<file path="src/rtl/ts_rx_monitor.sv">
// ts_rx_monitor: per-lane training-sequence receive monitor.
// Classifies each 128-bit ordered set as TS1/TS2/invalid, tracks runs of
// identical training sets and raises the N-consecutive qualifiers used by
// the LTSSM for Polling/Configuration exits.
module ts_rx_monitor #(
  parameter int unsigned CNT_TARGET = 8,
  parameter int unsigned CNT_W      = 8
) (
  input  logic             clk,
  input  logic             rst,
  input  logic [127:0]     ts_i,
  input  logic             ts_i_vld,
  input  logic             clr,
  output logic             ts1_rcvd,
  output logic             ts2_rcvd,
  output logic [CNT_W-1:0] consec_cnt,
  output logic [7:0]       link_num,
  output logic [7:0]       lane_num,
  output logic             link_pad,
  output logic             lane_pad,
  output logic [7:0]       n_fts,
  output logic [7:0]       train_ctl,
  output logic             ts_err
);

  localparam logic [1:0] IDLE    = 2'd0;
  localparam logic [1:0] RUN_TS1 = 2'd1;
  localparam logic [1:0] RUN_TS2 = 2'd2;

  localparam logic [7:0] COM     = 8'hBC;
  localparam logic [7:0] ID_TS1  = 8'h4A;
  localparam logic [7:0] ID_TS2  = 8'h45;
  localparam logic [7:0] PAD     = 8'hF7;

  localparam logic [CNT_W-1:0] CNT_MAX = CNT_W'(CNT_TARGET);
  localparam logic [CNT_W-1:0] CNT_ONE = CNT_W'(1);

  // Match key: {type (0=TS1, 1=TS2), bytes 5..1}
  localparam int unsigned KEY_W = 41;

  logic [1:0]       state_q, state_d;
  logic [CNT_W-1:0] cnt_q, cnt_d;
  logic [KEY_W-1:0] key_q, key_d;
  logic             ts1_rcvd_q, ts1_rcvd_d;
  logic             ts2_rcvd_q, ts2_rcvd_d;
  logic             ts_err_q, ts_err_d;
  logic [7:0]       link_q, lane_q, nfts_q, tctl_q;
  logic             link_pad_q, lane_pad_q;

  logic             com_ok, all_4a, all_45;
  logic             is_ts1, is_ts2, is_valid;
  logic [KEY_W-1:0] key_in;
  logic             match;
  logic             upd;

  // Ordered-set decode: COM check and uniform identifier over bytes 6..15
  always_comb begin
    com_ok = (ts_i[7:0] == COM);
    all_4a = 1'b1;
    all_45 = 1'b1;
    for (int unsigned k = 6; k < 16; k++) begin
      if (ts_i[8*k +: 8] != ID_TS1) all_4a = 1'b0;
      if (ts_i[8*k +: 8] != ID_TS2) all_45 = 1'b0;
    end
    is_ts1   = com_ok && all_4a;
    is_ts2   = com_ok && all_45;
    is_valid = is_ts1 || is_ts2;
    key_in   = {is_ts2, ts_i[47:8]};
    match    = (state_q != IDLE) && (key_in == key_q);
  end

  // Run-tracking FSM and saturating run counter; clr overrides any sampled set
  always_comb begin
    state_d  = state_q;
    cnt_d    = cnt_q;
    key_d    = key_q;
    ts_err_d = 1'b0;
    upd      = 1'b0;
    if (clr) begin
      state_d = IDLE;
      cnt_d   = '0;
      key_d   = '0;
    end else if (ts_i_vld) begin
      if (!is_valid) begin
        ts_err_d = 1'b1;
        state_d  = IDLE;
        cnt_d    = '0;
        key_d    = '0;
      end else begin
        upd = 1'b1;
        if (match) begin
          cnt_d = (cnt_q >= CNT_MAX) ? CNT_MAX : cnt_q + CNT_ONE;
        end else begin
          state_d = is_ts2 ? RUN_TS2 : RUN_TS1;
          cnt_d   = CNT_ONE;
          key_d   = key_in;
        end
      end
    end
    ts1_rcvd_d = (state_d == RUN_TS1) && (cnt_d == CNT_MAX);
    ts2_rcvd_d = (state_d == RUN_TS2) && (cnt_d == CNT_MAX);
  end

  // FSM, counter, key and qualifier registers
  always_ff @(posedge clk or posedge rst) begin
    if (rst) begin
      state_q    <= IDLE;
      cnt_q      <= '0;
      key_q      <= '0;
      ts1_rcvd_q <= 1'b0;
      ts2_rcvd_q <= 1'b0;
      ts_err_q   <= 1'b0;
    end else begin
      state_q    <= state_d;
      cnt_q      <= cnt_d;
      key_q      <= key_d;
      ts1_rcvd_q <= ts1_rcvd_d;
      ts2_rcvd_q <= ts2_rcvd_d;
      ts_err_q   <= ts_err_d;
    end
  end

  // Latched training fields, refreshed by every accepted valid TS
  always_ff @(posedge clk or posedge rst) begin
    if (rst) begin
      link_q     <= PAD;
      lane_q     <= PAD;
      link_pad_q <= 1'b1;
      lane_pad_q <= 1'b1;
      nfts_q     <= '0;
      tctl_q     <= '0;
    end else if (upd) begin
      link_q     <= ts_i[15:8];
      lane_q     <= ts_i[23:16];
      link_pad_q <= (ts_i[15:8] == PAD);
      lane_pad_q <= (ts_i[23:16] == PAD);
      nfts_q     <= ts_i[31:24];
      tctl_q     <= ts_i[47:40];
    end
  end

  assign ts1_rcvd   = ts1_rcvd_q;
  assign ts2_rcvd   = ts2_rcvd_q;
  assign consec_cnt = cnt_q;
  assign link_num   = link_q;
  assign lane_num   = lane_q;
  assign link_pad   = link_pad_q;
  assign lane_pad   = lane_pad_q;
  assign n_fts      = nfts_q;
  assign train_ctl  = tctl_q;
  assign ts_err     = ts_err_q;

endmodule

</file>
<file path="config.mk">
export PLATFORM = ihp-sg13g2
export DESIGN_NAME = ts_rx_monitor
export DESIGN_NICKNAME = d
export VERILOG_FILES = /design/src/rtl/ts_rx_monitor.sv
export SDC_FILE = /design/constraint.sdc
export NUM_CORES = 1
export LEC_CHECK = 0
export ABC_CLOCK_PERIOD_IN_PS = 5420
export BUFFER_PORTS_ARGS = -buffer_cell sg13g2_buf_4
export CAP_MARGIN = 20
export CELL_PAD_IN_SITES_DETAIL_PLACEMENT = 0
export CELL_PAD_IN_SITES_GLOBAL_PLACEMENT = 1
export CORE_MARGIN = 24
export CORE_UTILIZATION = 35
export DETAILED_ROUTE_END_ITERATION = 10
export PLACE_DENSITY_LB_ADDON = 0.1
export SLEW_MARGIN = 30
export SYNTH_ARGS = -nofsm -noshare
export SYNTH_HDL_FRONTEND = slang
export SYNTH_SLANG_ARGS = --single-unit
</file>
<file path="constraint.sdc">
create_clock -name clk -period 5.42 [get_ports clk]
set_input_delay 1.084 -clock clk [delete_from_list [all_inputs] [get_ports clk]]
set_output_delay 1.084 -clock clk [all_outputs]
set_load 0.005 [all_outputs]
</file>
<file path="ihp-sg13g2_excerpts/config.mk">
# From ihp-sg13g2/config.mk (excerpt)
# A value set with ?= is a default, which the design's own settings replace.
export DONT_USE_CELLS += \
sg13g2_lgcp_1 \
sg13g2_sighold \
sg13g2_slgcp_1 \
sg13g2_dfrbp_2
export MIN_ROUTING_LAYER    ?= Metal2
export MAX_ROUTING_LAYER    ?= Metal5
</file>
<file path="ihp-sg13g2_excerpts/tech.lef">
# From ihp-sg13g2/lef/sg13g2_tech.lef (excerpt)
LAYER Metal1
  TYPE ROUTING ;
  DIRECTION HORIZONTAL ;
  PITCH 0.42 ;
  WIDTH 0.16 ;
END Metal1
LAYER Metal2
  TYPE ROUTING ;
  DIRECTION VERTICAL ;
  PITCH 0.48 ;
  WIDTH 0.20 ;
END Metal2
LAYER Metal3
  TYPE ROUTING ;
  DIRECTION HORIZONTAL ;
  PITCH 0.42 ;
  WIDTH 0.20 ;
END Metal3
LAYER Metal4
  TYPE ROUTING ;
  DIRECTION VERTICAL ;
  PITCH 0.48 ;
  WIDTH 0.20 ;
END Metal4
LAYER Metal5
  TYPE ROUTING ;
  DIRECTION HORIZONTAL ;
  PITCH 0.42 ;
  WIDTH 0.20 ;
END Metal5
# From ihp-sg13g2/lef/sg13g2_stdcell.lef (excerpt)
SITE CoreSite
  CLASS CORE ;
  SIZE 0.48 BY 3.78 ;
END CoreSite
</file>
<file path="ihp-sg13g2_excerpts/setRC.tcl">
# From ihp-sg13g2/setRC.tcl (excerpt)
# kohm/um and pF/um, for estimates until the routed wires are extracted.
set_layer_rc -layer Metal2 -resistance 2.53519E-03 -capacitance 1.69121E-04
set_layer_rc -layer Metal3 -resistance 1.54329E-03 -capacitance 1.82832E-04
set_layer_rc -layer Metal4 -resistance 6.31424E-04 -capacitance 1.66454E-04
set_layer_rc -layer Metal5 -resistance 6.84051E-04 -capacitance 8.57431E-05
set_wire_rc -signal -resistance 2.07259E-03 -capacitance 1.73072E-04
set_wire_rc -clock -resistance 2.48603E-03 -capacitance 1.44812E-04
</file>
<file path="ihp-sg13g2_excerpts/cells.lib">
/* An excerpt, not the whole library; the values are those that the flow read. Cells: for some kinds
   of gate, the type with the most total area after synthesis of the first run. It also covers part
   of the worst setup path after synthesis of the first run. Delay tables are given for some arcs of
   that path. Other cells, attributes and tables are omitted. */
/* ihp-sg13g2/lib/sg13g2_stdcell_typ_1p20V_25C.lib */
library (sg13g2_stdcell_typ_1p20V_25C) {
  delay_model : table_lookup;
  capacitive_load_unit (1,pf);
  leakage_power_unit : "1pW";
  time_unit : "1ns";
  voltage_unit : "1V";
  nom_temperature : 25;
  nom_voltage : 1.2;
  operating_conditions (sg13g2_stdcell_typ_1p20V_25C) {
    process : 1;
    temperature : 25;
    voltage : 1.2;
  }
  lu_table_template (TIMING_DELAY_7x7ds1) {
    variable_1 : input_net_transition;
    variable_2 : total_output_net_capacitance;
  }
  cell (sg13g2_buf_2) {
    area : 9.072;
    pin (X) {
      direction : "output";
      function : "A";
      max_capacitance : 0.6;
      timing () {
        related_pin : "A";
        timing_sense : positive_unate;
        timing_type : combinational;
        cell_rise (TIMING_DELAY_7x7ds1) {
          index_1 ("0.0186, 0.0966, 0.174, 0.3294, 0.6408, 1.263, 2.5074");
          index_2 ("0.001, 0.0468, 0.078, 0.1296, 0.216, 0.36, 0.6");
          values ( \
            "0.0560683, 0.126202, 0.169967, 0.241918, 0.362315, 0.562233, 0.895548", \
            "0.0935084, 0.164723, 0.20844, 0.280341, 0.400506, 0.601202, 0.934418", \
            "0.117733, 0.190429, 0.234213, 0.306203, 0.42641, 0.626761, 0.960431", \
            "0.152792, 0.229717, 0.272788, 0.344359, 0.46425, 0.664215, 0.997503", \
            "0.200937, 0.287749, 0.330368, 0.401223, 0.520785, 0.719891, 1.05289", \
            "0.26609, 0.368462, 0.411913, 0.48229, 0.601108, 0.800279, 1.13212", \
            "0.354724, 0.48041, 0.528316, 0.600564, 0.719995, 0.917843, 1.24889" \
          );
        }
      }
    }
    pin (A) {
      direction : "input";
      capacitance : 0.00261926;
      rise_capacitance : 0.002663;
      fall_capacitance : 0.00257552;
    }
  }
  cell (sg13g2_dfrbpq_1) {
    area : 48.9888;
    cell_leakage_power : 510.516;
    pin (Q) {
      direction : "output";
      function : "IQ";
      max_capacitance : 0.3;
    }
    pin (CLK) {
      direction : "input";
      capacitance : 0.00276968;
      rise_capacitance : 0.00296935;
      fall_capacitance : 0.00253673;
    }
    pin (D) {
      direction : "input";
      capacitance : 0.00141962;
      rise_capacitance : 0.00140953;
      fall_capacitance : 0.00142972;
    }
    pin (RESET_B) {
      direction : "input";
      capacitance : 0.00508666;
      rise_capacitance : 0.00509659;
      fall_capacitance : 0.00507838;
    }
    ff (IQ,IQN) {
      clear : "RESET_B'";
      clocked_on : "CLK";
      next_state : "D";
    }
  }
  cell (sg13g2_o21ai_1) {
    area : 9.072;
    cell_leakage_power : 126.64;
    pin (Y) {
      direction : "output";
      function : "!((A1+A2)*B1)";
      max_capacitance : 0.3;
    }
    pin (A1) {
      direction : "input";
      capacitance : 0.00337155;
      rise_capacitance : 0.00346418;
      fall_capacitance : 0.00327892;
    }
    pin (A2) {
      direction : "input";
      capacitance : 0.0033406;
      rise_capacitance : 0.00352754;
      fall_capacitance : 0.00315366;
    }
    pin (B1) {
      direction : "input";
      capacitance : 0.00320963;
      rise_capacitance : 0.00329962;
      fall_capacitance : 0.00311964;
    }
  }
  cell (sg13g2_xnor2_1) {
    area : 14.5152;
    cell_leakage_power : 194.767;
    pin (Y) {
      direction : "output";
      function : "!(A^B)";
      max_capacitance : 0.3;
      timing () {
        related_pin : "B";
        timing_sense : non_unate;
        timing_type : combinational;
        cell_rise (TIMING_DELAY_7x7ds1) {
          index_1 ("0.0186, 0.0966, 0.174, 0.3294, 0.6408, 1.263, 2.5074");
          index_2 ("0.001, 0.0234, 0.039, 0.0648, 0.108, 0.18, 0.3");
          values ( \
            "0.04714, 0.18021, 0.270233, 0.418857, 0.667403, 1.08137, 1.77114", \
            "0.0754391, 0.216223, 0.306536, 0.455278, 0.70431, 1.11826, 1.80917", \
            "0.0931871, 0.250497, 0.341779, 0.490536, 0.739384, 1.15429, 1.84316", \
            "0.117208, 0.310498, 0.410206, 0.56315, 0.812356, 1.22616, 1.91621", \
            "0.149833, 0.402467, 0.524303, 0.697577, 0.959387, 1.37655, 2.06584", \
            "0.191337, 0.52849, 0.685582, 0.903255, 1.20989, 1.66133, 2.36013", \
            "0.243792, 0.692733, 0.905899, 1.19166, 1.58563, 2.13011, 2.91259" \
          );
        }
      }
    }
    pin (A) {
      direction : "input";
      capacitance : 0.00562179;
      rise_capacitance : 0.00565498;
      fall_capacitance : 0.0055886;
    }
    pin (B) {
      direction : "input";
      capacitance : 0.00508831;
      rise_capacitance : 0.00510961;
      fall_capacitance : 0.00506701;
    }
  }
}
</file>
# Word level (Yosys, flattened, before mapping)
# Cells that the tools add are included.
# W data, S select, Z words.
# word_totals
reg_bits	88
latch_bits	0
ramBits	0
romBits	0
out_inout_bits	45
elab_cells	91
n_memories	0
# classes
add_sub_neg	1
multipliers	0
div	0
order_cmp	1
n_eq_ne	28
n_shift	0
muxes	40
bitwise_logic	0
n_reduce_logical	9
# op_table
op	count
$mux W41	4
$ne A8 B7 Y1 const B	20
$eq A41 B41 Y1	1
$mux W8	5
$mux W1	26
$eq A8 B8 Y1 const B	3
$mux W2	5
$add A8 B1 Y8 const B	1
$eq A8 B4 Y1 const B	1
$ge A8 B4 Y1 const B	1
$logic_and A1 B1 Y1	5
$reduce_bool A2 Y1	2
$ne A3 B3 Y1 const B	1
$eq A2 B1 Y1 const B	1
$eq A2 B2 Y1 const B	1
$reduce_and A2 Y1	1
$logic_or A1 B1 Y1	1

# Depth between registers and ports, before layout
# Gate-level depths: netlist of the first run.
# logic_depth
depth_word	20
mapped_depth	12

# Worst setup path before layout of the first run
# Ideal clock, no wire load.
# synth_timing
path_kind	input port to flip-flop
from	in ts_i[87]
to	reg key_q[16]
setup_ns	0.127
arrival_ns	2.374
required_time_ns	5.293
slack_ns	2.919
path_stages	12
n_path_buf	3
path_cell_list	nor4_2 nand4_1 nor4_2 and4_1 buf_2 xnor2_1 nand3_1 nand2_2 buf_16 buf_16 nand2_2 o21ai_1
# synth_between
elab_chain_len	12
word_cells_on_any_way	24
classes_between	eq/ne: 4; mux: 15; reduce/logical: 5
# synth_rtl
item	line	rtl
start: declaration	11	input logic [127:0] ts_i,
$ne A8 B7 Y1, on equally long branches	63, 62	
$mux W1, on equally long branches (6 in a row)	63, 62	
$logic_and A1 B1 Y1, on equally long branches	66, 65	
$eq A41 B41 Y1 / $logic_or A1 B1 Y1 (equally long branches)	69, 67	
$logic_and A1 B1 Y1 / $mux W41 (equally long branches)	69, 84	
$ne A3 B3 Y1 (no line) / $mux W41 (equally long branches)	--	
$reduce_and A2 Y1 (no line) / $mux W41 (equally long branches)	--	
end signal: assignment	116	key_q <= key_d;
end: declaration	43	logic [KEY_W-1:0] key_q, key_d;
# Several ways; a longest one is shown, not always the timed one. The select of a mux whose other input is x is not followed.
# A chain may end at the register's enable or synchronous reset.

# Worst setup path in the final report of the first run
# layout_timing
from	in ts_i[88]
to	reg key_q[19]
# layout_between
elab_chain_len	11
word_cells_on_any_way	22
classes_between	eq/ne: 4; mux: 13; reduce/logical: 5
# layout_rtl
item	line
$ne A8 B7 Y1, on equally long branches	63, 62
$mux W1, on equally long branches (5 in a row)	63, 62
$logic_and A1 B1 Y1, on equally long branches	66, 65
$eq A41 B41 Y1 / $logic_or A1 B1 Y1 (equally long branches)	69, 67
$logic_and A1 B1 Y1 / $mux W41 (equally long branches)	69, 84
$ne A3 B3 Y1 (no line) / $mux W41 (equally long branches)	--
$reduce_and A2 Y1 (no line) / $mux W41 (equally long branches)	--
# Several ways; a longest one is shown, not always the timed one. The select of a mux whose other input is x is not followed.

# The excerpt's cells in the synthesized netlist of the first run
# synth_cells_by_type
cell_type	count	total_area_um2
dfrbpq_1	88	4311.0
xnor2_1	38	551.6
o21ai_1	52	471.7
buf_2	4	36.3
types not in the excerpt (28)	319	3231.3
total	501	8602.0

# Slew, load and delay along the worst setup path after synthesis of the first run
# Ideal clock, no wire load.
# synth_path_start
path_kind	input port to flip-flop
input_arrival_ns	1.0840
# synth_path_arcs
cell_type	pins	edge_in_out	input_slew_ns	fanout	load_cap_pF	cell_delay_ns	t_out_ns
nor4_2	A->Y	fall->rise	0.0000	1	0.0031	0.1180	1.2020
nand4_1	C->Y	rise->fall	0.0888	2	0.0082	0.1607	1.3626
nor4_2	D->Y	fall->rise	0.1292	2	0.0056	0.1228	1.4854
and4_1	D->X	rise->rise	0.1214	1	0.0027	0.1804	1.6658
buf_2	A->X	rise->rise	0.0401	4	0.0144	0.0869	1.7527
xnor2_1	B->Y	rise->rise	0.0416	3	0.0092	0.1047	1.8575
nand3_1	B->Y	rise->fall	0.1074	4	0.0144	0.1687	2.0262
nand2_2	B->Y	fall->rise	0.1467	1	0.0173	0.0922	2.1183
buf_16	A->X	rise->rise	0.0705	10	0.1134	0.1035	2.2219
buf_16	A->X	rise->rise	0.0437	10	0.0595	0.0797	2.3016
nand2_2	B->Y	rise->fall	0.0297	1	0.0031	0.0416	2.3432
o21ai_1	B1->Y	fall->rise	0.0295	1	0.0014	0.0310	2.3742
# synth_path_end
arrival_ns	2.3742
required_time_ns	5.2929
slack_ns	2.9186

==> reports/metrics.cfg, run 1 <==
[status]
status=complete, but fails checks
violations=fanout limit

[critical_path]
critical_path_peak_fanout=8
r2r_start=key_q[10]
critPathKind=input port to flip-flop
cp_slowest_cell=nor4_1
path_delay_family=simple AND/OR/NAND/NOR gates
crit_start=ts_i[88]
cp_cell_sequence=buf_4 > nor2b_1 > nand4_1 > nor4_1 > and4_1 > xnor2_1 > nand3_1 > nand2_2 > buf_1 > buf_1 > buf_1 > nand2_2 > o21ai_1
crit_required_ns=5.58
end_kind=flip-flop
max_stage_delay_ns=0.32
worst_setup_path_start_kind=input port
cp_num_buf_inv=4
critPathArrivalTime_ns=3.31
critical_path.most_common_cell=buf_1

[layout]
stdcell_area_sq_um=11800
final_cells=719
final_nets=845
drive_above_1_share_pct=33.7
antenna_cells=0
area_delta_synth_final_pct=37.3

[sta]
finalCriticalPeriod_ns=3.15
finalSetupViolations=0
hold_viol=0
period_share_pct=58.2
rsz0062_at_grt=false
skew_ns=0.00413
worst_pin_slew_ns=0.547
tns_ns=0
timing.fmax_mhz=317
final_max_slew_viol_count=0
slew_headroom_pct=78.2
setup_slack_ns=2.27
drv_fanout=1

[logic_synthesis]
avgSynthCellArea_sq_um=17.2
yosys_warnings=1
ys_seq_area_share_pct=50.1
synth.net_count=633
yosysUniqueCellTypes=32
syn_area_sq_um=8600
synth_ff_type=dfrbpq_1
syn_inst=501
synth-seq-cells=88

[grt]
grt_pass1_vias=4676
grt_usage_pct=7.35
grt_pass1_wl_um=33700
grt_max_degree=17
grt_overflow=0
antenna_found_initial=0

[placed_design]
hpwl_um=19100
dpl_worst_slack_ns=2.00
place_area_sq_um=11000
place_inst=694
place_congestion=0.615
io_buffer_count=176

[min_path]
hold_path_class=flip-flop to flip-flop
min_from=link_pad

[floorplanning]
coreArea_sq_um=23700
die_w_um=205
ios=177
die_area_sq_um=41900
initial_core_util_pct=36.4
die_h_um=205
taps=0
row_count=40

[routing]
vias_per_cell=5.67
drc=0
vias=4074
first_iter_violations=178
drt_pass1_iterations=4
avgRoutedWirePerCell_um=31.0
route.final.wire_length_um=22300
ant_nets=0

[cts]
clk_pin_slew_ns=0.03
clock-root-buffer=buf_8
cts_max_level=4
post_cts_resized=0
hold_buffers=0
cts_buffers=17
post-cts-setup-buffers=0
cts_tree=done
clock_sinks=88
clk_latency_ns=0.29
clockBufferDepth=2

[power_and_ir_drop]
total_power_uw=1630
max-vdd-ir-drop_mv=9.35
p_leak_uw=0.824
powerDensity_nw_per_um2=138

[run]
cap_violations=0

## cell type report
type | instances | area (sq um)
Timing Repair Buffer | 214 | 2830
Sequential cell | 88 | 4310
Clock buffer | 17 | 749
Multi-Input combinational cell | 356 | 3680
Inverter | 36 | 198
Clock inverter | 8 | 43.5
Fill cell | 1374 | 11800
## flip-flops by register name (all words and copies together), names as in the netlist
| register | flops |
|---|---|
| ts1_rcvd | 1 |
| key_q | 41 |
| link_pad | 1 |
| state_q | 2 |
| n_fts | 8 |
| link_num | 8 |
| train_ctl | 8 |
| lane_pad | 1 |
| ts_err | 1 |
| lane_num | 8 |
| ts2_rcvd | 1 |
| consec_cnt | 8 |
## worst paths after layout
kind                                end  slack, ns  cells after the start
max                           key_q[19]       2.27                     13
min                            link_pad       0.28                      2
max reg2reg                   key_q[19]       3.10                     11
min reg2reg                    link_pad       0.28                      2
max in group asynchronous   lane_num[7]       3.24                      6
min in group asynchronous  train_ctl[5]       1.18                      2
## power by group
group | switching, uW | internal, uW
sequential | 0.133 | 879
clock | 207 | 446
combinational | 43.2 | 58.1
## cell usage in the layout (no fill, tap or decap), types with 2 or more instances in the layout
master    Yosys  routed
or4_1         4       4
nor4_1       12      12
buf_4         0     176
buf_1         8      38
nor3_2        3       3
or2_1         3       3
nand2_1      55      55
and4_1        2       2
inv_1        35      43
nand2_2      40      40
nor2_1       34      34
mux2_1       17      17
xnor2_1      38      38
buf_16        5      16
and2_1        8       8
nor2b_1      17      17
o21ai_1      52      52
nand2b_1      6       6
a22oi_1       3       3
nand4_1      25      25
nor4_2        2       2
a21oi_1      18      18
dfrbpq_1     88      88
nand3_1       7       7
nor3_1        5       5
## layer usage
metal | share of wire [%] | vias to the layer above | wire length [um] | track usage, %
Metal1 | - | 2177 | - | -
Metal2 | 55 | 1858 | 12300 | 18.3
Metal3 | 44 | 36 | 9710 | 11.8
Metal4 | 1.1 | 3 | 249 | 0
Metal5 | 0.036 | - | 8 | 0
## cell usage after synthesis (all sizes together), types with 8 or more instances
| cell | count | area, sq um |
|---|---|---|
| and2 | 8 | 72.6 |
| nor2 | 34 | 247 |
| xnor2 | 38 | 552 |
| dfrbpq | 88 | 4310 |
| nor3 | 8 | 94.3 |
| inv | 36 | 198 |
| nand4 | 25 | 272 |
| o21ai | 52 | 472 |
| mux2 | 17 | 308 |
| nor4 | 14 | 174 |
| nand2 | 95 | 835 |
| a21oi | 19 | 178 |
| buf | 21 | 415 |
| nor2b | 17 | 154 |
## per-stage QoR
stage,hold WS (ns),utilization [%]
2_1_floorplan,0.262,-
3_3_place_gp,0.276,46.6
3_5_place_dp,0.276,46.6
4_1_cts,0.284,49.9
5_1_grt,0.297,49.9
6_report,0.281,49.9
## tightest hold or removal path: cells and delay by family (launching register included)
family / cells / cell delay [ns]
flip-flops: 1 / 0.17
AND/OR/NAND/NOR: 1 / 0.04
AO/OA/AOI/OAI: 1 / 0.04
## kinds of logic (layout without fill, tap and decap cells)
group | count (synthesis) | count (layout) | synth area share, %
DFF | 88 | 88 | 50.1
xor gates and xnor gates | 39 | 39 | 6.58
AOI/OAI and AO/OA | 75 | 75 | 8.08
muxes | 17 | 17 | 3.59
buffers and inverters | 57 | 275 | 7.13
and+or+nand+nor | 225 | 225 | 24.5
No activity file was read; power rests on OpenSTA's default activity.
==> run 2, diff against run 1 <==
--- a/config.mk
+++ b/config.mk
@@ -5,7 +5,7 @@
 export SDC_FILE = /design/constraint.sdc
 export NUM_CORES = 1
 export LEC_CHECK = 0
-export ABC_CLOCK_PERIOD_IN_PS = 5420
+export ABC_CLOCK_PERIOD_IN_PS = 3300
 export BUFFER_PORTS_ARGS = -buffer_cell sg13g2_buf_4
 export CAP_MARGIN = 20
 export CELL_PAD_IN_SITES_DETAIL_PLACEMENT = 0
==> constraint.sdc (replaced) <==
create_clock -name clk -period 3.3 [get_ports clk]
set_input_delay 0.66 -clock clk [delete_from_list [all_inputs] [get_ports clk]]
set_output_delay 0.66 -clock clk [all_outputs]
set_load 0.005 [all_outputs]
==> reports/metrics.cfg, run 2 (same netlist as run 1, synthesis figures left out) <==
[sta]
tns_ns=0  ; unchanged
finalCriticalPeriod_ns=2.47
period_share_pct=74.8
rsz0062_at_grt=false  ; unchanged
final_max_slew_viol_count=0  ; unchanged
slew_headroom_pct=84.3  ; was 78.2%
finalSetupViolations=0  ; unchanged
hold_viol=0  ; unchanged
drv_fanout=1  ; unchanged
setup_slack_ns=0.832  ; was 2.27 ns
worst_pin_slew_ns=0.394  ; was 0.547 ns
timing.fmax_mhz=405
skew_ns=0.00954  ; was 0.00413 ns

[routing]
vias=4109  ; was 4,074
avgRoutedWirePerCell_um=31.0  ; about the same
route.final.wire_length_um=22500  ; was 22,300 um
ant_nets=0  ; unchanged
vias_per_cell=5.67  ; about the same
drt_pass1_iterations=4  ; unchanged
drc=0  ; unchanged
first_iter_violations=170  ; was 178

[critical_path]
cp_cell_sequence=buf_4 > nor2b_1 > nand4_1 > nor4_1 > a22oi_1 > nor3_2 > nand3_1 > nand2_2 > buf_1 > buf_1 > nand2_2 > o21ai_1  ; was buf_4 > nor2b_1 > nand4_1 > nor4_1 > and4_1 > xnor2_1 > nand3_1 > nand2_2 > buf_1 > buf_1 > buf_1 > nand2_2 > o21ai_1
r2r_cells=10  ; was 11
worst_setup_path_start_kind=input port  ; unchanged
regToRegEndpoint=key_q[33]  ; was key_q[19]
worst-path-stages=12  ; was 13
ff2ff_setup_slack_ns=1.21  ; was 3.10 ns
r2r_start=key_q[12]  ; was key_q[10]
cp_num_buf_inv=3  ; was 4
critPathArrivalTime_ns=2.63  ; was 3.31 ns
critical_path_peak_fanout=8  ; unchanged
path_delay_family=simple AND/OR/NAND/NOR gates  ; unchanged
end_kind=flip-flop  ; unchanged
crit_required_ns=3.47  ; was 5.58 ns
max_stage_delay_ns=0.31  ; was 0.32 ns
cp_slowest_cell=nor4_1  ; unchanged
critPathKind=input port to flip-flop  ; unchanged

[floorplanning]
initial_core_util_pct=36.4  ; unchanged
row_count=40  ; unchanged
die_area_sq_um=41900  ; unchanged
taps=0  ; unchanged
die_h_um=205  ; unchanged
ios=177  ; unchanged
die_w_um=205  ; unchanged
coreArea_sq_um=23700  ; unchanged

[cts]
clockBufferDepth=2  ; unchanged
clk_latency_ns=0.30  ; was 0.29 ns
post-cts-setup-buffers=0  ; unchanged
clock_sinks=88  ; unchanged
clock-root-buffer=buf_8  ; unchanged
hold_buffers=0  ; unchanged
cts_max_level=4  ; unchanged
post_cts_resized=0  ; unchanged
cts_buffers=17  ; unchanged
cts_tree=done  ; unchanged
clk_pin_slew_ns=0.03  ; about the same

[min_path]
min_from=lane_num[0]  ; was link_pad
holdPathStages=2  ; unchanged
hold_path_class=flip-flop to flip-flop  ; unchanged
min_to=lane_num[0]  ; was link_pad

[status]
violations=fanout limit  ; unchanged
status=complete, but fails checks  ; unchanged

[grt]
antenna_found_initial=0  ; unchanged
grt_overflow=0  ; unchanged
grt_max_degree=17  ; unchanged
grt_usage_pct=7.30  ; was 7.35%
grt_pass1_vias=4580  ; was 4,676
grt_pass1_wl_um=33600  ; was 33,700 um

[power_and_ir_drop]
max-vdd-ir-drop_mv=4.70  ; was 9.35 mV
total_power_uw=2690  ; was 1630 uW
p_leak_uw=0.818  ; was 0.824 uW
powerDensity_nw_per_um2=227  ; was 138 nW/um^2

[placed_design]
hpwl_um=19100  ; about the same
place_congestion=0.617  ; was 0.615
place_area_sq_um=11100  ; was 11,000 sq um
io_buffer_count=176  ; unchanged
dpl_worst_slack_ns=0.516  ; was 2.00 ns

[layout]
final_common_cell=buf_4  ; unchanged
final_nets=851  ; was 845
final_cell_mix=buf_4 (176), dfrbpq_1 (88), nand2_1 (55)  ; unchanged
area_delta_synth_final_pct=37.8  ; was 37.3%
antenna_cells=0  ; unchanged
drive_above_1_share_pct=33.4  ; was 33.7%
stdcell_area_sq_um=11900  ; was 11,800 sq um
largest-register=key_q  ; unchanged
largest_register_ffs=41  ; unchanged

[run]
cap_violations=0  ; unchanged

-- run 2: worst max-delay path by stage --
stage,endpoint,slack [ns],startpoint
floorplan,consec_cnt[0],0.91,rst
detailed placement,lane_num[3],0.52,ts_i[88]
global route,key_q[33],0.57,ts_i[88]
CTS,lane_num[3],0.82,ts_i[88]
finish,key_q[33],0.83,ts_i[88]
global placement,link_num[3],0.59,ts_i[90]
-- run 2: worst register-to-register path, stage by stage (launching register included) --
cell and delay, ns:
dfrbpq_1 0.20, xnor2_1 0.13, nand4_1 0.17, nor4_1 0.25
and4_1 0.28, nand3_1 0.21, nand2_2 0.13, buf_1 0.21
buf_1 0.24, nand2_2 0.09, o21ai_1 0.04
-- run 2: layout make-up --
class / instances / area [sq um]
inverters: 36 / 198
flip-flops and latches: 88 / 4310
clock buffers: 17 / 749
multi-input cells: 356 / 3680
clock inverters: 8 / 43.5
fillers: 1377 / 11800
repair buffers: 220 / 2870
-- run 2: routing by layer --
metal | global-route usage, % | wire length (um) | share of wire [%] | vias up
Metal3 | 11.6 | 9850 | 44 | 30
Metal4 | 0 | 128 | 0.57 | 0
Metal5 | 0 | 0 | 0 | -
Metal2 | 18.3 | 12500 | 56 | 1887
Metal1 | - | - | - | 2192
-- run 2: metrics by stage --
| stage | cells | hold slack [ns] | utilization [%] |
|---|---|---|---|
| after CTS | 725 | 0.286 | 50.1 |
| after global placement | 700 | 0.272 | 46.7 |
| after detailed placement | 700 | 0.278 | 46.7 |
| final | 725 | 0.281 | 50.1 |
| after floorplan | 501 | 0.262 | - |
| after global routing | 725 | 0.299 | 50.1 |
-- run 2: power breakdown --
group          switching, uW  internal, uW
registers              0.116          1440
logic                   71.7          96.1
clock network            342           732
==> run 3, diff against run 2 <==
--- a/config.mk
+++ b/config.mk
@@ -5,7 +5,7 @@
 export SDC_FILE = /design/constraint.sdc
 export NUM_CORES = 1
 export LEC_CHECK = 0
-export ABC_CLOCK_PERIOD_IN_PS = 3300
+export ABC_CLOCK_PERIOD_IN_PS = 2550
 export BUFFER_PORTS_ARGS = -buffer_cell sg13g2_buf_4
 export CAP_MARGIN = 20
 export CELL_PAD_IN_SITES_DETAIL_PLACEMENT = 0
==> constraint.sdc (replaced) <==
create_clock -name clk -period 2.55 [get_ports clk]
set_input_delay 0.51 -clock clk [delete_from_list [all_inputs] [get_ports clk]]
set_output_delay 0.51 -clock clk [all_outputs]
set_load 0.005 [all_outputs]
==> reports/metrics.cfg, run 3 (same netlist as run 1, synthesis figures left out) <==
[run]
cap_violations=0  ; unchanged

[critical_path]
r2r_cells=11  ; was 10
ff2ff_setup_slack_ns=0.56  ; was 1.21 ns
critical_path_peak_fanout=8  ; unchanged
regToRegEndpoint=key_q[32]  ; was key_q[33]
cp_slowest_cell=nor4_1  ; unchanged
r2r_start=key_q[12]  ; unchanged
max_stage_delay_ns=0.29  ; was 0.31 ns
critPathKind=input port to flip-flop  ; unchanged
worst_setup_path_start_kind=input port  ; unchanged
cp_cell_sequence=buf_4 > nor2b_1 > nand4_1 > nor4_1 > and4_1 > xnor2_1 > nand3_1 > nand2_2 > buf_8 > buf_8 > buf_1 > buf_1 > o21ai_1  ; was buf_4 > nor2b_1 > nand4_1 > nor4_1 > a22oi_1 > nor3_2 > nand3_1 > nand2_2 > buf_1 > buf_1 > nand2_2 > o21ai_1
crit_required_ns=2.72  ; was 3.47 ns
end_kind=flip-flop  ; unchanged
critPathArrivalTime_ns=2.36  ; was 2.63 ns

[floorplanning]
die_area_sq_um=41900  ; unchanged
row_count=40  ; unchanged
taps=0  ; unchanged
ios=177  ; unchanged
coreArea_sq_um=23700  ; unchanged
initial_core_util_pct=36.4  ; unchanged
die_h_um=205  ; unchanged
die_w_um=205  ; unchanged

[sta]
drv_fanout=1  ; unchanged
final_max_slew_viol_count=0  ; unchanged
timing.fmax_mhz=457
period_share_pct=85.9
hold_viol=0  ; unchanged
worst_pin_slew_ns=0.281  ; was 0.394 ns
skew_ns=0.0102  ; was 0.00954 ns
tns_ns=0  ; unchanged
rsz0062_at_grt=false  ; unchanged
finalSetupViolations=0  ; unchanged
slew_headroom_pct=88.8  ; was 84.3%
finalCriticalPeriod_ns=2.19

[grt]
grt_pass1_vias=4563  ; was 4,580
grt_overflow=0  ; unchanged
grt_usage_pct=7.39  ; was 7.30%
grt_pass1_wl_um=33700  ; was 33,600 um
antenna_found_initial=0  ; unchanged
grt_max_degree=17  ; unchanged

[routing]
ant_nets=0  ; unchanged
vias_per_cell=5.51  ; was 5.67
drt_pass1_iterations=4  ; unchanged
drt-metal2-wl_um=12700  ; was 12,500 um
wl_metal3_um=9680  ; was 9850 um
first_iter_violations=152  ; was 170
wl_metal4_um=259  ; was 128 um
vias=4070  ; was 4,109
avgRoutedWirePerCell_um=30.7  ; was 31.0 um
drc=0  ; unchanged
route.final.wire_length_um=22700  ; was 22,500 um

[power_and_ir_drop]
total_power_uw=3480  ; was 2690 uW
max-vdd-ir-drop_mv=12.0  ; was 4.70 mV
powerDensity_nw_per_um2=290  ; was 227 nW/um^2
p_leak_uw=0.816  ; was 0.818 uW

[layout]
nFillCells=1358  ; was 1,377
final_common_cell=buf_4  ; unchanged
antenna_cells=0  ; unchanged
drive_above_1_share_pct=34.1  ; was 33.4%
final_cells=738  ; was 725
largest-register=key_q  ; unchanged
largest_register_ffs=41  ; unchanged
final_nets=864  ; was 851
final_cell_mix=buf_4 (176), dfrbpq_1 (88), nand2_1 (55)  ; unchanged
area_delta_synth_final_pct=39.6  ; was 37.8%

[cts]
post_cts_resized=0  ; unchanged
hold_buffers=0  ; unchanged
clock_sinks=88  ; unchanged
cts_tree=done  ; unchanged
clk_latency_ns=0.30  ; about the same
cts_max_level=4  ; unchanged
post-cts-setup-buffers=0  ; unchanged
clock-root-buffer=buf_8  ; unchanged
clk_pin_slew_ns=0.03  ; about the same
cts_buffers=17  ; unchanged
clockBufferDepth=2  ; unchanged

[placed_design]
io_buffer_count=176  ; unchanged
hpwl_um=19400  ; was 19,100 um
place_congestion=0.621  ; was 0.617
place_inst=713  ; was 700

[min_path]
min_to=lane_pad  ; was lane_num[0]
hold_path_class=flip-flop to flip-flop  ; unchanged
holdPathStages=2  ; unchanged
min_from=lane_pad  ; was lane_num[0]

[status]
violations=fanout limit  ; unchanged
status=complete, but fails checks  ; unchanged

==> run 3: cell types whose count changed in the layout (fill, tap and decap cells not counted), sizes merged <==
cell | previous run | this run
buf | 237 | 250
==> run 3: worst max-delay path: cells and delay by family <==
kind	cells	cell delay [ns]
xor+xnor	1	0.15
simple gates	6	1.06
buf+inv	5	0.57
compound gates	1	0.07
==> run 3: cell type report <==
cell class	instances	area [sq um]	area share, %
Sequential cell	88	4310	35.9
Multi-Input combinational cell	356	3680	30.6
Timing Repair Buffer	233	3030	25.2
Clock buffer	17	749	6.24
Inverter	36	198	1.65
Clock inverter	8	43.5	0.363
==> run 3: worst max-delay path by stage <==
stage | start | endpoint | depth (start not counted)
finish | ts_i[90] | key_q[32] | 13
global route | ts_i[88] | key_q[32] | 13
CTS | ts_i[90] | key_q[32] | 13
detailed placement | ts_i[90] | key_q[32] | 13
global placement | ts_i[90] | lane_num[2] | 11
floorplan | rst | consec_cnt[0] | 1
==> run 3: stage by stage <==
stage          util, %  cell area, sq um  worst slack (ns)  hold slack [ns]
2_1_floorplan        -              8600             0.311            0.262
3_3_place_gp      47.3             11200             0.271            0.275
3_5_place_dp      47.4             11200            0.0786            0.277
4_1_cts           50.8             12000             0.386            0.284
5_1_grt           50.8             12000             0.175            0.294
6_report          50.8             12000             0.360            0.280
==> run 3: routing by layer <==
metal | share of wire (%) | global-route usage [%]
Metal2 | 56 | 18.8
Metal3 | 43 | 11.4
Metal4 | 1.1 | 0.157
Metal5 | 0 | 0
==> run 3: power breakdown <==
part / internal [uW] / switching (uW)
Clock: 948 / 442
Sequential: 1870 / 0.118
Combinational: 131 / 94.9
